File: config.mk
export PLATFORM = ihp-sg13g2
export DESIGN_NAME = pipe_stage_skid
export DESIGN_NICKNAME = d
export VERILOG_FILES = /design/src/rtl/pipe_stage_skid.sv
export SDC_FILE = /design/constraint.sdc
export NUM_CORES = 1
export LEC_CHECK = 0
export BUFFER_PORTS_ARGS = -buffer_cell sg13g2_buf_2
export CORE_MARGIN = 20
export CORE_UTILIZATION = 32
export DETAILED_ROUTE_END_ITERATION = 6
export SLEW_MARGIN = 20
export SYNTH_ARGS = -nofsm -noshare
export SYNTH_HDL_FRONTEND = slang
export SYNTH_SLANG_ARGS = --single-unit
export TNS_END_PERCENT = 1
File: constraint.sdc
create_clock -name clk -period 1.35 [get_ports clk]
set_input_delay 0.2025 -clock clk [delete_from_list [all_inputs] [get_ports clk]]
set_output_delay 0.2025 -clock clk [all_outputs]
set_load 0.02 [all_outputs]
File: src/rtl/pipe_stage_skid.sv
// Elastic valid/ready pipeline stage register with an optional 2-entry skid buffer.
// Outputs always come from the main register; control is zeroed on every bubble.
module pipe_stage_skid #(
  parameter int DATA_W = 32,
  parameter int CTRL_W = 11,
  parameter int SKID   = 1,
  parameter int CNT_W  = 16
) (
  input  logic              clk,
  input  logic              rst,
  input  logic              flush,
  input  logic              in_valid,
  output logic              in_ready,
  input  logic [CTRL_W-1:0] in_ctrl,
  input  logic [DATA_W-1:0] in_data,
  output logic              out_valid,
  input  logic              out_ready,
  output logic [CTRL_W-1:0] out_ctrl,
  output logic [DATA_W-1:0] out_data,
  output logic [CNT_W-1:0]  stall_cnt
);

  // state   | meaning
  // S_EMPTY | no entry held
  // S_FULL  | entry in main register only
  // S_SKID  | main and skid registers both hold entries; input stalled
  typedef enum logic [1:0] {
    S_EMPTY = 2'd0,
    S_FULL  = 2'd1,
    S_SKID  = 2'd2
  } state_t;

  state_t            state;
  state_t            state_nxt;
  logic              in_fire;
  logic              out_fire;
  logic [CTRL_W-1:0] skid_ctrl;
  logic [DATA_W-1:0] skid_data;

  always_ff @(posedge clk) begin
    if (rst || flush) state <= S_EMPTY;
    else              state <= state_nxt;
  end

  always_comb begin
    state_nxt = state;
    case (state)
      S_EMPTY: if (in_fire) state_nxt = S_FULL;
      S_FULL: begin
        if (in_fire && !out_fire)      state_nxt = S_SKID;
        else if (!in_fire && out_fire) state_nxt = S_EMPTY;
      end
      S_SKID:  if (out_fire) state_nxt = S_FULL;
      default: state_nxt = S_EMPTY;
    endcase
  end

  always_comb begin
    out_valid = (state != S_EMPTY);
    in_fire   = in_valid && in_ready;
    out_fire  = (state != S_EMPTY) && out_ready;
  end

  // Registered in_ready cuts the combinational stall path back to the upstream stage.
  if (SKID != 0) begin : g_reg_ready
    logic in_ready_q;
    always_ff @(posedge clk) begin
      if (rst || flush) in_ready_q <= 1'b1;
      else              in_ready_q <= (state_nxt != S_SKID);
    end
    assign in_ready = in_ready_q;
  end else begin : g_comb_ready
    assign in_ready = (state == S_EMPTY) || out_ready;
  end

  always_ff @(posedge clk) begin
    if (rst || flush) begin
      out_ctrl  <= '0;
      out_data  <= '0;
      skid_ctrl <= '0;
      skid_data <= '0;
    end else begin
      case (state)
        S_EMPTY: begin
          if (in_fire) begin
            out_ctrl <= in_ctrl;
            out_data <= in_data;
          end
        end
        S_FULL: begin
          if (in_fire && out_fire) begin
            out_ctrl <= in_ctrl;
            out_data <= in_data;
          end else if (in_fire) begin
            skid_ctrl <= in_ctrl;
            skid_data <= in_data;
          end else if (out_fire) begin
            // bubble: drop control so RegWrite/MemWrite cannot leak; payload holds
            out_ctrl <= '0;
          end
        end
        S_SKID: begin
          if (out_fire) begin
            out_ctrl <= skid_ctrl;
            out_data <= skid_data;
          end
        end
        default: ;
      endcase
    end
  end

  always_ff @(posedge clk) begin
    if (rst) begin
      stall_cnt <= '0;
    end else if (out_valid && !out_ready && (stall_cnt != {CNT_W{1'b1}})) begin
      stall_cnt <= stall_cnt + CNT_W'(1);
    end
  end

endmodule

# [Word level (Yosys, flattened, before mapping)]
# Cells that the tools add are included.
[word_totals] reg_bits=105 latch_bits=0 ram_bits=0 mem_bits_ro=0 input_bits=48 out_inout_bits=61 elab_cells=50 n_memories=0
[classes] add_sub_neg=1 n_mul=0 div_mod_pow=0 magnitude_cmp=0 n_eq_ne=9 shift=0 muxes=15 bitwise_logic=1 n_reduce_logical=17
[ops] op="two-way mux 32 bit" n=3
[ops] op="one-hot mux 32 bit (3 select lines)" n=1
[ops] op="two-way mux 11 bit" n=5
[ops] op="one-hot mux 11 bit (3 select lines)" n=1
[ops] op="adder 16 x 1 -> 16 bit (second input constant)" n=1
[ops] op="inequality test 16 bit (second input constant)" n=1
[ops] op="two-way mux 2 bit" n=4
[ops] op="inequality test 2 bit (second input constant)" n=4
[ops] op="logical AND 1 bit" n=7
[ops] op="inequality test 3 bit (second input constant)" n=2
[ops] op="one-hot mux 2 bit (3 select lines)" n=1
[ops] op="AND reduction 5 bit" n=1
[ops] op="AND reduction 4 bit" n=1
[ops] op="logical NOT 1 bit" n=3
[ops] op="AND reduction 3 bit" n=1
[ops] op="nonzero test 3 bit" n=1
[ops] op="equality test 2 x 1 -> 1 bit (second input constant)" n=1
[ops] op="equality test 2 bit (second input constant)" n=1
[ops] op="logical NOT 2 bit" n=1
[ops] op="nonzero test 2 bit" n=1
[ops] op="logical OR 1 bit" n=1
[ops] op="inverter 1 bit" n=1

# [Depth between registers and ports, before layout]
# Gate-level depths: netlist (run 1).
[logic_depth] ltp_word=7 depth_mapped=8 ltp_nobuf=5

# [Worst setup path before layout (run 1)]
# OpenSTA, ideal clock, no wires.
[synth_timing] path_type="reg-to-reg" startpoint="register stall_cnt[4]" endpoint="register stall_cnt[14]" setup_ns=0.118 arrival_ns=1.146 required_time_ns=1.232 slack_ns=0.086 stages_incl_launch_ff=7 n_path_buf=1 synth_period_minus_slack_ns=1.264 path_cell_list="dfrbpq_1 -> nand4_1 -> nor4_2 -> and2_1 -> buf_8 -> a21o_2 -> and3_1"
[synth_via] elab_chain_cells=2 elab_cells_between_ends=3 classes_between="add/sub: 1; eq/ne: 1; reduce/logical: 1"
[synth_rtl] item="start, declared" line="20" source="output logic [CNT_W-1:0] stall_cnt"
[synth_rtl] item="start signal, assigned" line="117" source="stall_cnt <= stall_cnt + CNT_W'(1);"
[synth_rtl] item="branches (longest 2 deep; another with adder 16 x 1 -> 16 bit)"
# Parallel ways; which one is timed is not known.
# A chain may end at the register's enable or synchronous reset.

# [Worst setup path after layout (run 1)]
[layout_timing] startpoint="register state[1]" endpoint="register out_data[21]"
[layout_via] elab_chain_cells=5 elab_cells_between_ends=12 classes_between="eq/ne: 5; mux: 1; reduce/logical: 6"
[layout_rtl] item="start, declared" line="33" source="state_t state;"
[layout_rtl] item="start signal, assigned" line="42" source="else state <= state_nxt;"
[layout_rtl] item="nonzero test 2 bit" line="61" source="out_fire = (state != S_EMPTY) && out_ready;"
[layout_rtl] item="logical AND 1 bit" line="61"
[layout_rtl] item="logical AND 1 bit" line="91" source="if (in_fire && out_fire) begin"
[layout_rtl] item="inequality test 2 bit (no source line)"
[layout_rtl] item="AND reduction 4 bit (no source line)"
[layout_rtl] item="end signal, assigned" line="87" source="out_data <= in_data;"
[layout_rtl] item="end signal, assigned" line="93" source="out_data <= in_data;"
[layout_rtl] item="end signal, assigned" line="105" source="out_data <= skid_data;"
[layout_rtl] item="end, declared" line="19" source="output logic [DATA_W-1:0] out_data,"
# Several ways; a longest one is shown, not always the timed one.

==> flow_metrics.env, run 1 <==
export IMPL_crit_buf_inv=3
export IMPL_fin_skew_ps=7.80
export IMPL_diodes=0
export IMPL_tightest_slew_ps=259
export IMPL_maxCapViolations=0
export IMPL_hold_path_class="input pin to flop"
export IMPL_cp_slowest_cell="dfrbpq_1"
export IMPL_synth_most_common_cell="dfrbpq_1"
export IMPL_crit_required_ps=1520
export IMPL_startpoint_type="flop"
export IMPL_drt_wl_total_um=19200
export IMPL_core_mm2=0.0281
export IMPL_finalHoldViolCount=0
export IMPL_place_inst=784
export IMPL_synth_cell_types=27
export IMPL_worstPathArrival_ps=1420
export IMPL_n_tap_cell=0
export IMPL_grt_util_all_layers_pct=6.07
export IMPL_layout_nets=853
export IMPL_synthTopCellsByArea="dfrbpq_1 56%, nand2_1 8.2%, a21oi_1 6.0%"
export IMPL_first_iter_violations=193
export IMPL_tritoncts="built"
export IMPL_wl_metal2_um=10500
export IMPL_remaining_drc_errors=0
export IMPL_synth_commonest_cells="105 x dfrbpq_1, 104 x nand2_1, 61 x a21oi_1"
export IMPL_maxSlewViolCount=0
export IMPL_path_max_fanout=8
export IMPL_initial_core_util_pct=32.6
export IMPL_drv_fanout=1
export IMPL_antenna_found_initial=0
export IMPL_p_leak_uw=1.06
export IMPL_num_vias=4283
export IMPL_fill_cells=1743
export IMPL_port_buffers=108
export IMPL_cp_end_kind="flop"
export IMPL_cts_htree_levels=4
export IMPL_dr_pass1_iters=4
export IMPL_grt_pass1_vias=4603
export IMPL_wl_metal3_um=8390
export IMPL_synth_seq_cells=105
export IMPL_cts_sinks=105
export IMPL_cp_top_family="buffers and inverters"
export IMPL_path_common_cell="buf_1"
export IMPL_yosysTopAreaCellShare_pct=56.2
export IMPL_die_area_mm2=0.0437
export IMPL_fin_tns_setup_ps=0
export IMPL_synthesis_area_mm2=0.00916
export IMPL_ys_warn_count=1
export IMPL_place_gp_congestion=0.514
export IMPL_clkLatencyLatePin_ps=310
export IMPL_critical_path_class="flop to flop"
export IMPL_die_x_um=209
export IMPL_viasPerCell=5.29
export IMPL_cts_root_buffer="buf_8"
export IMPL_cts_buffers=17
export IMPL_antenna_left=0
export IMPL_grt_max_degree=17
export IMPL_synth_ff_type="dfrbpq_1"
export IMPL_fin_cells=810
export IMPL_drive_gt1_share_pct=19.0
export IMPL_grt_pass1_wl_um=30500
export IMPL_syn2layout_area_growth_pct=31.5
export IMPL_die_y_um=209
export IMPL_path_clk_slew_ps=30
export IMPL_violations="fanout limit"
export IMPL_hpwl_um=15200
export IMPL_vdd_drop_max_uv=4760
export IMPL_yosysTopAreaCell="dfrbpq_1"
export IMPL_rows=44
export IMPL_wl_metal4_um=274
export IMPL_wl_per_cell_um=23.7
export IMPL_cp_cell_sequence="nor2b_1 -> buf_2 -> buf_1 -> buf_1 -> a221oi_1 -> nor3_1"
export IMPL_multi_input_area_mm2=0.00361
export IMPL_status="complete, but fails checks"
export IMPL_num_io_pins=109
export IMPL_p_per_area_mw_per_mm2=623
export IMPL_ys_seq_area_share_pct=56.2
export IMPL_maxSlewHeadroom_pct=89.7
export IMPL_rsz0062_at_grt="no"
export IMPL_period_needed_ps=1250
export IMPL_worst_path_largest_cell_delay_ps=220
export IMPL_grt_overflow_total=0
export IMPL_seq_area_mm2=0.00514
export IMPL_fmax_ghz=0.803
export IMPL_cts_path_max_buffers=2
export IMPL_avgSynthCellArea_um2=16.9
export IMPL_synthCells=542
export IMPL_period_share_pct=92.3
export IMPL_setup_viol=0
-- where the power goes --
group          switching, uW  total, uW  internal, uW
Sequential              25.6       4320          4290
Combinational            277        477           200
Clock                    916       2710          1790
-- worst paths after layout --
check                                  start  cells after the start  slack (ps)           end
worst max register to register      state[1]                      6         100  out_data[21]
worst max-delay path                state[1]                      6         100  out_data[21]
worst min-delay path                     rst                      2          50  stall_cnt[1]
worst min register to register  skid_data[9]                      2         300  skid_data[9]
-- layout make-up --
| class | count | share of cell area, % |
|---|---|---|
| Inverter | 5 | 0.226 |
| Multi-Input combinational cell | 384 | 30.0 |
| Tie cell | 105 | 6.33 |
| Clock buffer | 17 | 6.22 |
| Clock inverter | 7 | 0.316 |
| Timing Repair Buffer | 187 | 14.2 |
| Sequential cell | 105 | 42.7 |
-- per-layer routing --
metal / part of all wire (%) / track usage [%]
Metal5: 0 / 0
Metal4: 1.4 / 0.0101
Metal3: 44 / 9.78
Metal2: 55 / 15.1
-- metrics by stage --
step / setup slack (ps) / util [%] / power, uW / cell area, um^2 / hold slack (ps)
after floorplan: 86.0 / - / 4620 / 9910 / 278
after global placement: 44.7 / 40.0 / 4830 / 11200 / 284
final: 104 / 42.8 / 7500 / 12000 / 51.9
after detailed placement: 36.2 / 40.0 / 4830 / 11200 / 285
after global routing: 20.1 / 42.8 / 7770 / 12000 / 29.4
after CTS: 24.6 / 42.8 / 7580 / 12000 / 22.2
-- state kept, by name, summed over array words and instances (netlist names) --
name       count
out_ctrl      11
out_data      32
in_ready       1
skid_ctrl     11
state          2
stall_cnt     16
skid_data     32
-- layout by cell type (no fill, tap or decap), drive strengths merged, types with 12 or more instances in the layout --
master | synthesis | routed
a21oi | 61 | 61
a221oi | 32 | 32
buf | 47 | 204
dfrbpq | 105 | 105
inv | 5 | 12
mux2 | 13 | 13
nand2 | 104 | 104
nand3 | 19 | 19
nor2 | 42 | 42
nor2b | 38 | 38
nor3 | 37 | 37
tiehi | 1 | 105
-- timing repair --
action	CTS	global route
setup buffers	0	2
resized for setup	0	3
hold buffers	0	0
endpoints found under the setup margin	0	26
-- cell families after synthesis --
logic type,Yosys count,share of synthesized area (%)
DFF,105,56.2
other,1,0.0793
and+or+nand+nor,264,23.8
muxes,13,2.58
buffers and inverters,52,4.34
AOI/OAI and AO/OA,102,12.2
xor gates and xnor gates,5,0.793
No activity file was read; power rests on OpenSTA's default activity.
==> run 2, diff against run 1 <==
--- a/config.mk
+++ b/config.mk
@@ -7,8 +7,10 @@
 export LEC_CHECK = 0
 export BUFFER_PORTS_ARGS = -buffer_cell sg13g2_buf_2
 export CORE_MARGIN = 20
-export CORE_UTILIZATION = 32
+export CORE_UTILIZATION = 55
 export DETAILED_ROUTE_END_ITERATION = 6
+export PLACE_DENSITY = 0.81
+export REMOVE_ABC_BUFFERS = 1
 export SLEW_MARGIN = 20
 export SYNTH_ARGS = -nofsm -noshare
 export SYNTH_HDL_FRONTEND = slang
==> run 2 against run 1 <==
Net effect: the flow still finishes with violations (fanout limit); design area down 3.7%; clock power down 39%; worst setup slack worse by 5.4 ps; utilization up 29 points; non-clock buffer count up 2; sequential share of layout area up 1.7 points; worst hold slack worse by 17 ps; sequential power about the same; fmax down 0.43%; clock skew down 3.9 ps; critical endpoint is now out_data[10].
==> flow_metrics.env, run 2 (same netlist as run 1, synthesis figures left out) <==
export IMPL_status="complete, but fails checks"
export IMPL_violations="fanout limit"
export IMPL_regToRegSetupSlack_ps=100
export IMPL_remaining_drc_errors=0
export IMPL_cts_path_max_buffers=2
export IMPL_place_gp_congestion=0.526
export IMPL_p_per_area_mw_per_mm2=554
export IMPL_grtUsagemetal3_pct=13.0
export IMPL_die_x_um=169
export IMPL_hold_path_end="stall_cnt[10]"
export IMPL_fmax_ghz=0.799
export IMPL_maxCapViolations=0
export IMPL_mostFrequentLayoutCell="buf_2"
export IMPL_cts_root_buffer="buf_4"
export IMPL_top_usage_layer="Metal2"
export IMPL_wl_per_cell_um=22.7
export IMPL_grt_overflow_total=0
export IMPL_placed_area_mm2=0.0111
export IMPL_tightest_slew_ps=202
export IMPL_grt_pass1_wl_um=28700
export IMPL_grt_util_all_layers_pct=8.74
export IMPL_worst_path_largest_cell_delay_ps=230
export IMPL_tritoncts="built"
export IMPL_metal2_usage_pct=23.1
export IMPL_n_tap_cell=0
export IMPL_reg2regPathDepth=6
export IMPL_cp_slowest_cell="dfrbpq_1"
export IMPL_use_metal4_pct=0
export IMPL_diodes=0
export IMPL_cts_buffers=17
export IMPL_p_int_uw=5370
export IMPL_final_area_mm2=0.0116
export IMPL_fin_skew_ps=3.92
export IMPL_cts_htree_levels=4
export IMPL_worstPathArrival_ps=1440
export IMPL_drive_gt1_share_pct=17.9
export IMPL_pwr_share_seq_pct=67.2
export IMPL_power_uw=6420
export IMPL_startpoint_type="flop"
export IMPL_p_sw_share_pct=16.3
export IMPL_p_leak_uw=0.329
export IMPL_grt_pass1_vias=4432
export IMPL_cts_sinks=105
export IMPL_clkLatencyLatePin_ps=340
export IMPL_reg2reg_from="state[1]"
export IMPL_period_needed_ps=1250
export IMPL_power_switching_uw=1040
export IMPL_viasPerCell=5.45
export IMPL_r2r_end="out_data[10]"
export IMPL_mostFrequentLayoutCells="122 x buf_2, 105 x dfrbpq_1, 105 x tiehi"
export IMPL_antenna_found_initial=0
export IMPL_hpwl_um=14900
export IMPL_num_io_pins=109
export IMPL_port_buffers=108
export IMPL_path_max_fanout=7
export IMPL_pwr_share_comb_pct=7.1
export IMPL_die_area_mm2=0.0286
export IMPL_cp_cell_sequence="nor2b_1 -> buf_2 -> buf_1 -> buf_1 -> a221oi_1 -> nor3_1"
export IMPL_period_share_pct=92.7
export IMPL_critical_path_class="flop to flop"
export IMPL_fin_tns_setup_ps=0
export IMPL_maxSlewHeadroom_pct=92.0
export IMPL_top_regs="out_data (32), skid_data (32), stall_cnt (16)"
export IMPL_layout_nets=855
export IMPL_drt_wl_total_um=18400
export IMPL_rows=33
export IMPL_dr_pass1_iters=4
export IMPL_antenna_left=0
export IMPL_die_y_um=169
export IMPL_hold_path_class="input pin to flop"
export IMPL_hold_path_depth=2
export IMPL_ctsHoldBuffers=0
export IMPL_core_mm2=0.0160
export IMPL_maxSlewViolCount=0
export IMPL_grt_max_degree=17
export IMPL_finalHoldViolCount=0
export IMPL_path_clk_slew_ps=40
export IMPL_crit_required_ps=1540
export IMPL_initial_core_util_pct=57.1
export IMPL_setup_viol=0
export IMPL_rsz0062_at_grt="no"
export IMPL_first_iter_violations=230
export IMPL_drv_fanout=1
export IMPL_num_vias=4422
export IMPL_min_from="rst"
export IMPL_clockPowerShare_pct=25.8
export IMPL_cp_end_kind="flop"
export IMPL_vdd_drop_max_uv=10300
export IMPL_startpoint="state[1]"
export IMPL_path_common_cell="buf_1"
export IMPL_syn2layout_area_growth_pct=26.6
run 2: worst max-delay path: cells and delay by family (launching register included):
kind                   cells  cell delay [ps]
AOI/OAI and AO/OA          1              130
buffers and inverters      3              460
and+or+nand+nor            2              280
DFF                        1              230
run 2: worst max path at each step:
stage | endpoint | slack, ps
floorplan | out_data[30] | -2730
global placement | stall_cnt[14] | 80
detailed placement | out_data[10] | 20
CTS | out_data[10] | 10
global route | out_ctrl[0] | 4
finish | out_data[10] | 100
run 2: timing repair:
item,in CTS,in global routing
resized for setup,0,4
setup endpoints to repair,0,33
setup buffers,0,5
run 2: power groups by stage:
| stage | combinational (uW) | clock (uW) | sequential [uW] |
|---|---|---|---|
| floorplan | 215 | 0 | 4390 |
| global placement | 433 | 0 | 4360 |
| detailed placement | 445 | 0 | 4360 |
| CTS | 447 | 1690 | 4310 |
| global route | 504 | 1790 | 4310 |
| finish | 453 | 1650 | 4310 |
run 2: final cells by class:
class                           count  area (um^2)
Clock buffer                       17          392
Clock inverter                      7         38.1
Fill cell                         782         4450
Inverter                            5         27.2
Multi-Input combinational cell    384         3610
Sequential cell                   105         5140
Tie cell                          105          762
Timing Repair Buffer              189         1610
run 2: metal layers:
metal	wire length (um)	vias to the layer above
Metal3	7810	83
Metal2	10200	1958
Metal5	0	-
Metal4	383	0
Metal1	-	2381
run 2: per-stage QoR:
step,instances,util (%),hold slack (ps),setup slack (ps)
after global routing,812,72.2,17.4,4.11
after floorplan,599,-,255,-2730
after CTS,807,71.9,21.7,14.1
final,812,72.2,34.6,98.7
after detailed placement,783,69.2,288,24.9
after global placement,783,69.2,282,80.2
==> run 3, diff against run 2 <==
--- a/config.mk
+++ b/config.mk
@@ -7,10 +7,12 @@
 export LEC_CHECK = 0
 export BUFFER_PORTS_ARGS = -buffer_cell sg13g2_buf_2
 export CORE_MARGIN = 20
-export CORE_UTILIZATION = 55
+export CORE_UTILIZATION = 56
+export CTS_BUF_LIST = sg13g2_buf_8
 export DETAILED_ROUTE_END_ITERATION = 6
-export PLACE_DENSITY = 0.81
+export PLACE_DENSITY = 0.83
 export REMOVE_ABC_BUFFERS = 1
+export SETUP_SLACK_MARGIN = 0.4
 export SLEW_MARGIN = 20
 export SYNTH_ARGS = -nofsm -noshare
 export SYNTH_HDL_FRONTEND = slang
==> run 3 against run 2 <==
Net effect: the flow still finishes with violations (fanout limit); total power increased by 0.69%; die area decreased by 1.4%; clock power about the same; count of clock-buffer cells in the layout unchanged; fmax rose by 7.4%; sequential cell count is the same; sequential share of layout area fell by 0.12 points; final cell count down 0.49%; worst hold slack improved by 110 ps; critical endpoint is now stall_cnt[9].
==> flow_metrics.env, run 3 (same netlist as run 1, synthesis figures left out) <==
export IMPL_cts_sinks=105
export IMPL_tightest_slew_ps=210
export IMPL_p_int_uw=5410
export IMPL_power_uw=6460
export IMPL_initial_core_util_pct=57.5
export IMPL_startpoint_type="flop"
export IMPL_p_sw_share_pct=16.3
export IMPL_cp_end_kind="flop"
export IMPL_fill_cells=740
export IMPL_drt_wl_total_um=18600
export IMPL_tritoncts="built"
export IMPL_multi_input_area_mm2=0.00364
export IMPL_cts_htree_levels=4
export IMPL_num_io_pins=109
export IMPL_grt_pass1_wl_um=29400
export IMPL_wl_per_cell_um=23.0
export IMPL_vdd_drop_max_uv=6610
export IMPL_die_y_um=168
export IMPL_mostFrequentLayoutCell="buf_2"
export IMPL_grt_util_all_layers_pct=9.02
export IMPL_mostFrequentLayoutCells="134 x buf_2, 105 x tiehi, 103 x nand2_1"
export IMPL_antenna_found_initial=0
export IMPL_diodes=0
export IMPL_grt_overflow_total=0
export IMPL_die_x_um=168
export IMPL_fmax_ghz=0.858
export IMPL_maxCapViolations=0
export IMPL_hold_path_end="stall_cnt[10]"
export IMPL_clkLatencyLatePin_ps=230
export IMPL_hold_path_class="input pin to flop"
export IMPL_post_place_ws_ps=38.6
export IMPL_cts_path_max_buffers=2
export IMPL_setup_viol=0
export IMPL_port_buffers=108
export IMPL_pwr_share_comb_pct=7.1
export IMPL_placed_area_mm2=0.0111
export IMPL_cts_buffers=17
export IMPL_place_gp_congestion=0.533
export IMPL_violations="fanout limit"
export IMPL_final_area_mm2=0.0116
export IMPL_core_mm2=0.0159
export IMPL_hold_path_depth=2
export IMPL_rows=33
export IMPL_critical_path_class="flop to flop"
export IMPL_path_clk_slew_ps=30
export IMPL_num_vias=4520
export IMPL_top_regs="out_data (32), skid_data (32), stall_cnt (16)"
export IMPL_ctsHoldBuffers=0
export IMPL_drv_fanout=1
export IMPL_clockPowerShare_pct=26.1
export IMPL_grt_pass1_vias=4538
export IMPL_reg2reg_from="stall_cnt[5]"
export IMPL_regToRegSetupSlack_ps=180
export IMPL_period_share_pct=86.3
export IMPL_hpwl_um=14800
export IMPL_dr_pass1_iters=4
export IMPL_fin_skew_ps=5.41
export IMPL_wl_metal2_um=10300
export IMPL_r2r_end="stall_cnt[9]"
export IMPL_worst_slack_ps=185
export IMPL_finalHoldViolCount=0
export IMPL_first_iter_violations=275
export IMPL_die_area_mm2=0.0282
export IMPL_worstPathArrival_ps=1270
export IMPL_grt_max_degree=17
export IMPL_path_max_fanout=6
export IMPL_period_needed_ps=1170
export IMPL_syn2layout_area_growth_pct=27.2
export IMPL_status="complete, but fails checks"
export IMPL_min_from="rst"
export IMPL_reg2regPathDepth=6
export IMPL_power_switching_uw=1050
export IMPL_seq_area_mm2=0.00515
export IMPL_final_core_util_pct=73.1
export IMPL_viasPerCell=5.59
export IMPL_pwr_share_seq_pct=66.8
export IMPL_finalHoldWorstSlack_ps=146
export IMPL_layout_nets=851
export IMPL_antenna_left=0
export IMPL_rsz0062_at_grt="yes"
export IMPL_n_tap_cell=0
export IMPL_remaining_drc_errors=0
export IMPL_p_leak_uw=0.327
export IMPL_maxSlewHeadroom_pct=91.6
export IMPL_maxSlewViolCount=0
export IMPL_p_per_area_mw_per_mm2=555
export IMPL_wl_metal3_um=7760
export IMPL_wl_metal4_um=552
export IMPL_drive_gt1_share_pct=21.0
export IMPL_crit_required_ps=1460
export IMPL_cts_root_buffer="buf_8"
[run 3: what timing repair did]
item                                    4_1_cts  5_1_grt
gates resized for setup                      23        3
endpoints found under the setup margin      101      103
setup buffers                                 9        0
pin swaps                                     8        1
endpoints found under the hold margin         0        0
[run 3: worst max path at each step]
stage	start	endpoint	slack [ps]	cells past startpoint
floorplan	state[1]	out_data[30]	-2730	5
finish	stall_cnt[5]	stall_cnt[9]	180	6
CTS	stall_cnt[3]	stall_cnt[9]	210	6
global route	stall_cnt[4]	stall_cnt[9]	110	6
detailed placement	state[1]	out_data[7]	40	6
global placement	state[1]	out_data[23]	80	7
[run 3: critical path, cell delays in order, from the launching register on]
cell      delay (ps)
dfrbpq_2         190
nand4_1          180
nor4_2           210
buf_2            160
nand4_1          110
xor2_1           120
nor2_1            60
[run 3: final cells by class]
class | instances | area share, %
repair buffers | 185 | 13.9
flip-flops and latches | 105 | 44.3
multi-input cells | 384 | 31.2
tie cells | 105 | 6.55
clock inverters | 7 | 0.327
inverters | 5 | 0.234
clock buffers | 17 | 3.44
[run 3: through the flow]
stage | setup TNS, ps | instances
2_1_floorplan | -141080 | 599
3_3_place_gp | 0 | 775
3_5_place_dp | 0 | 775
4_1_cts | 0 | 808
5_1_grt | 0 | 808
6_report | 0 | 808
[run 3: power by group through the flow]
stage          clock, uW  combinational (uW)  sequential, uW
3_5_place_dp           0                 446            4360
6_report            1680                 462            4320
5_1_grt             1810                 511            4320
3_3_place_gp           0                 435            4360
2_1_floorplan          0                 215            4390
4_1_cts             1720                 456            4320
[run 3: per-layer routing]
layer / vias to the layer above / part of all wire (%) / global-route usage, %
Metal5: - / 0 / 0
Metal4: 0 / 3.0 / 0
Metal3: 125 / 42 / 13.2
Metal2: 2025 / 55 / 24.2
Metal1: 2370 / - / -
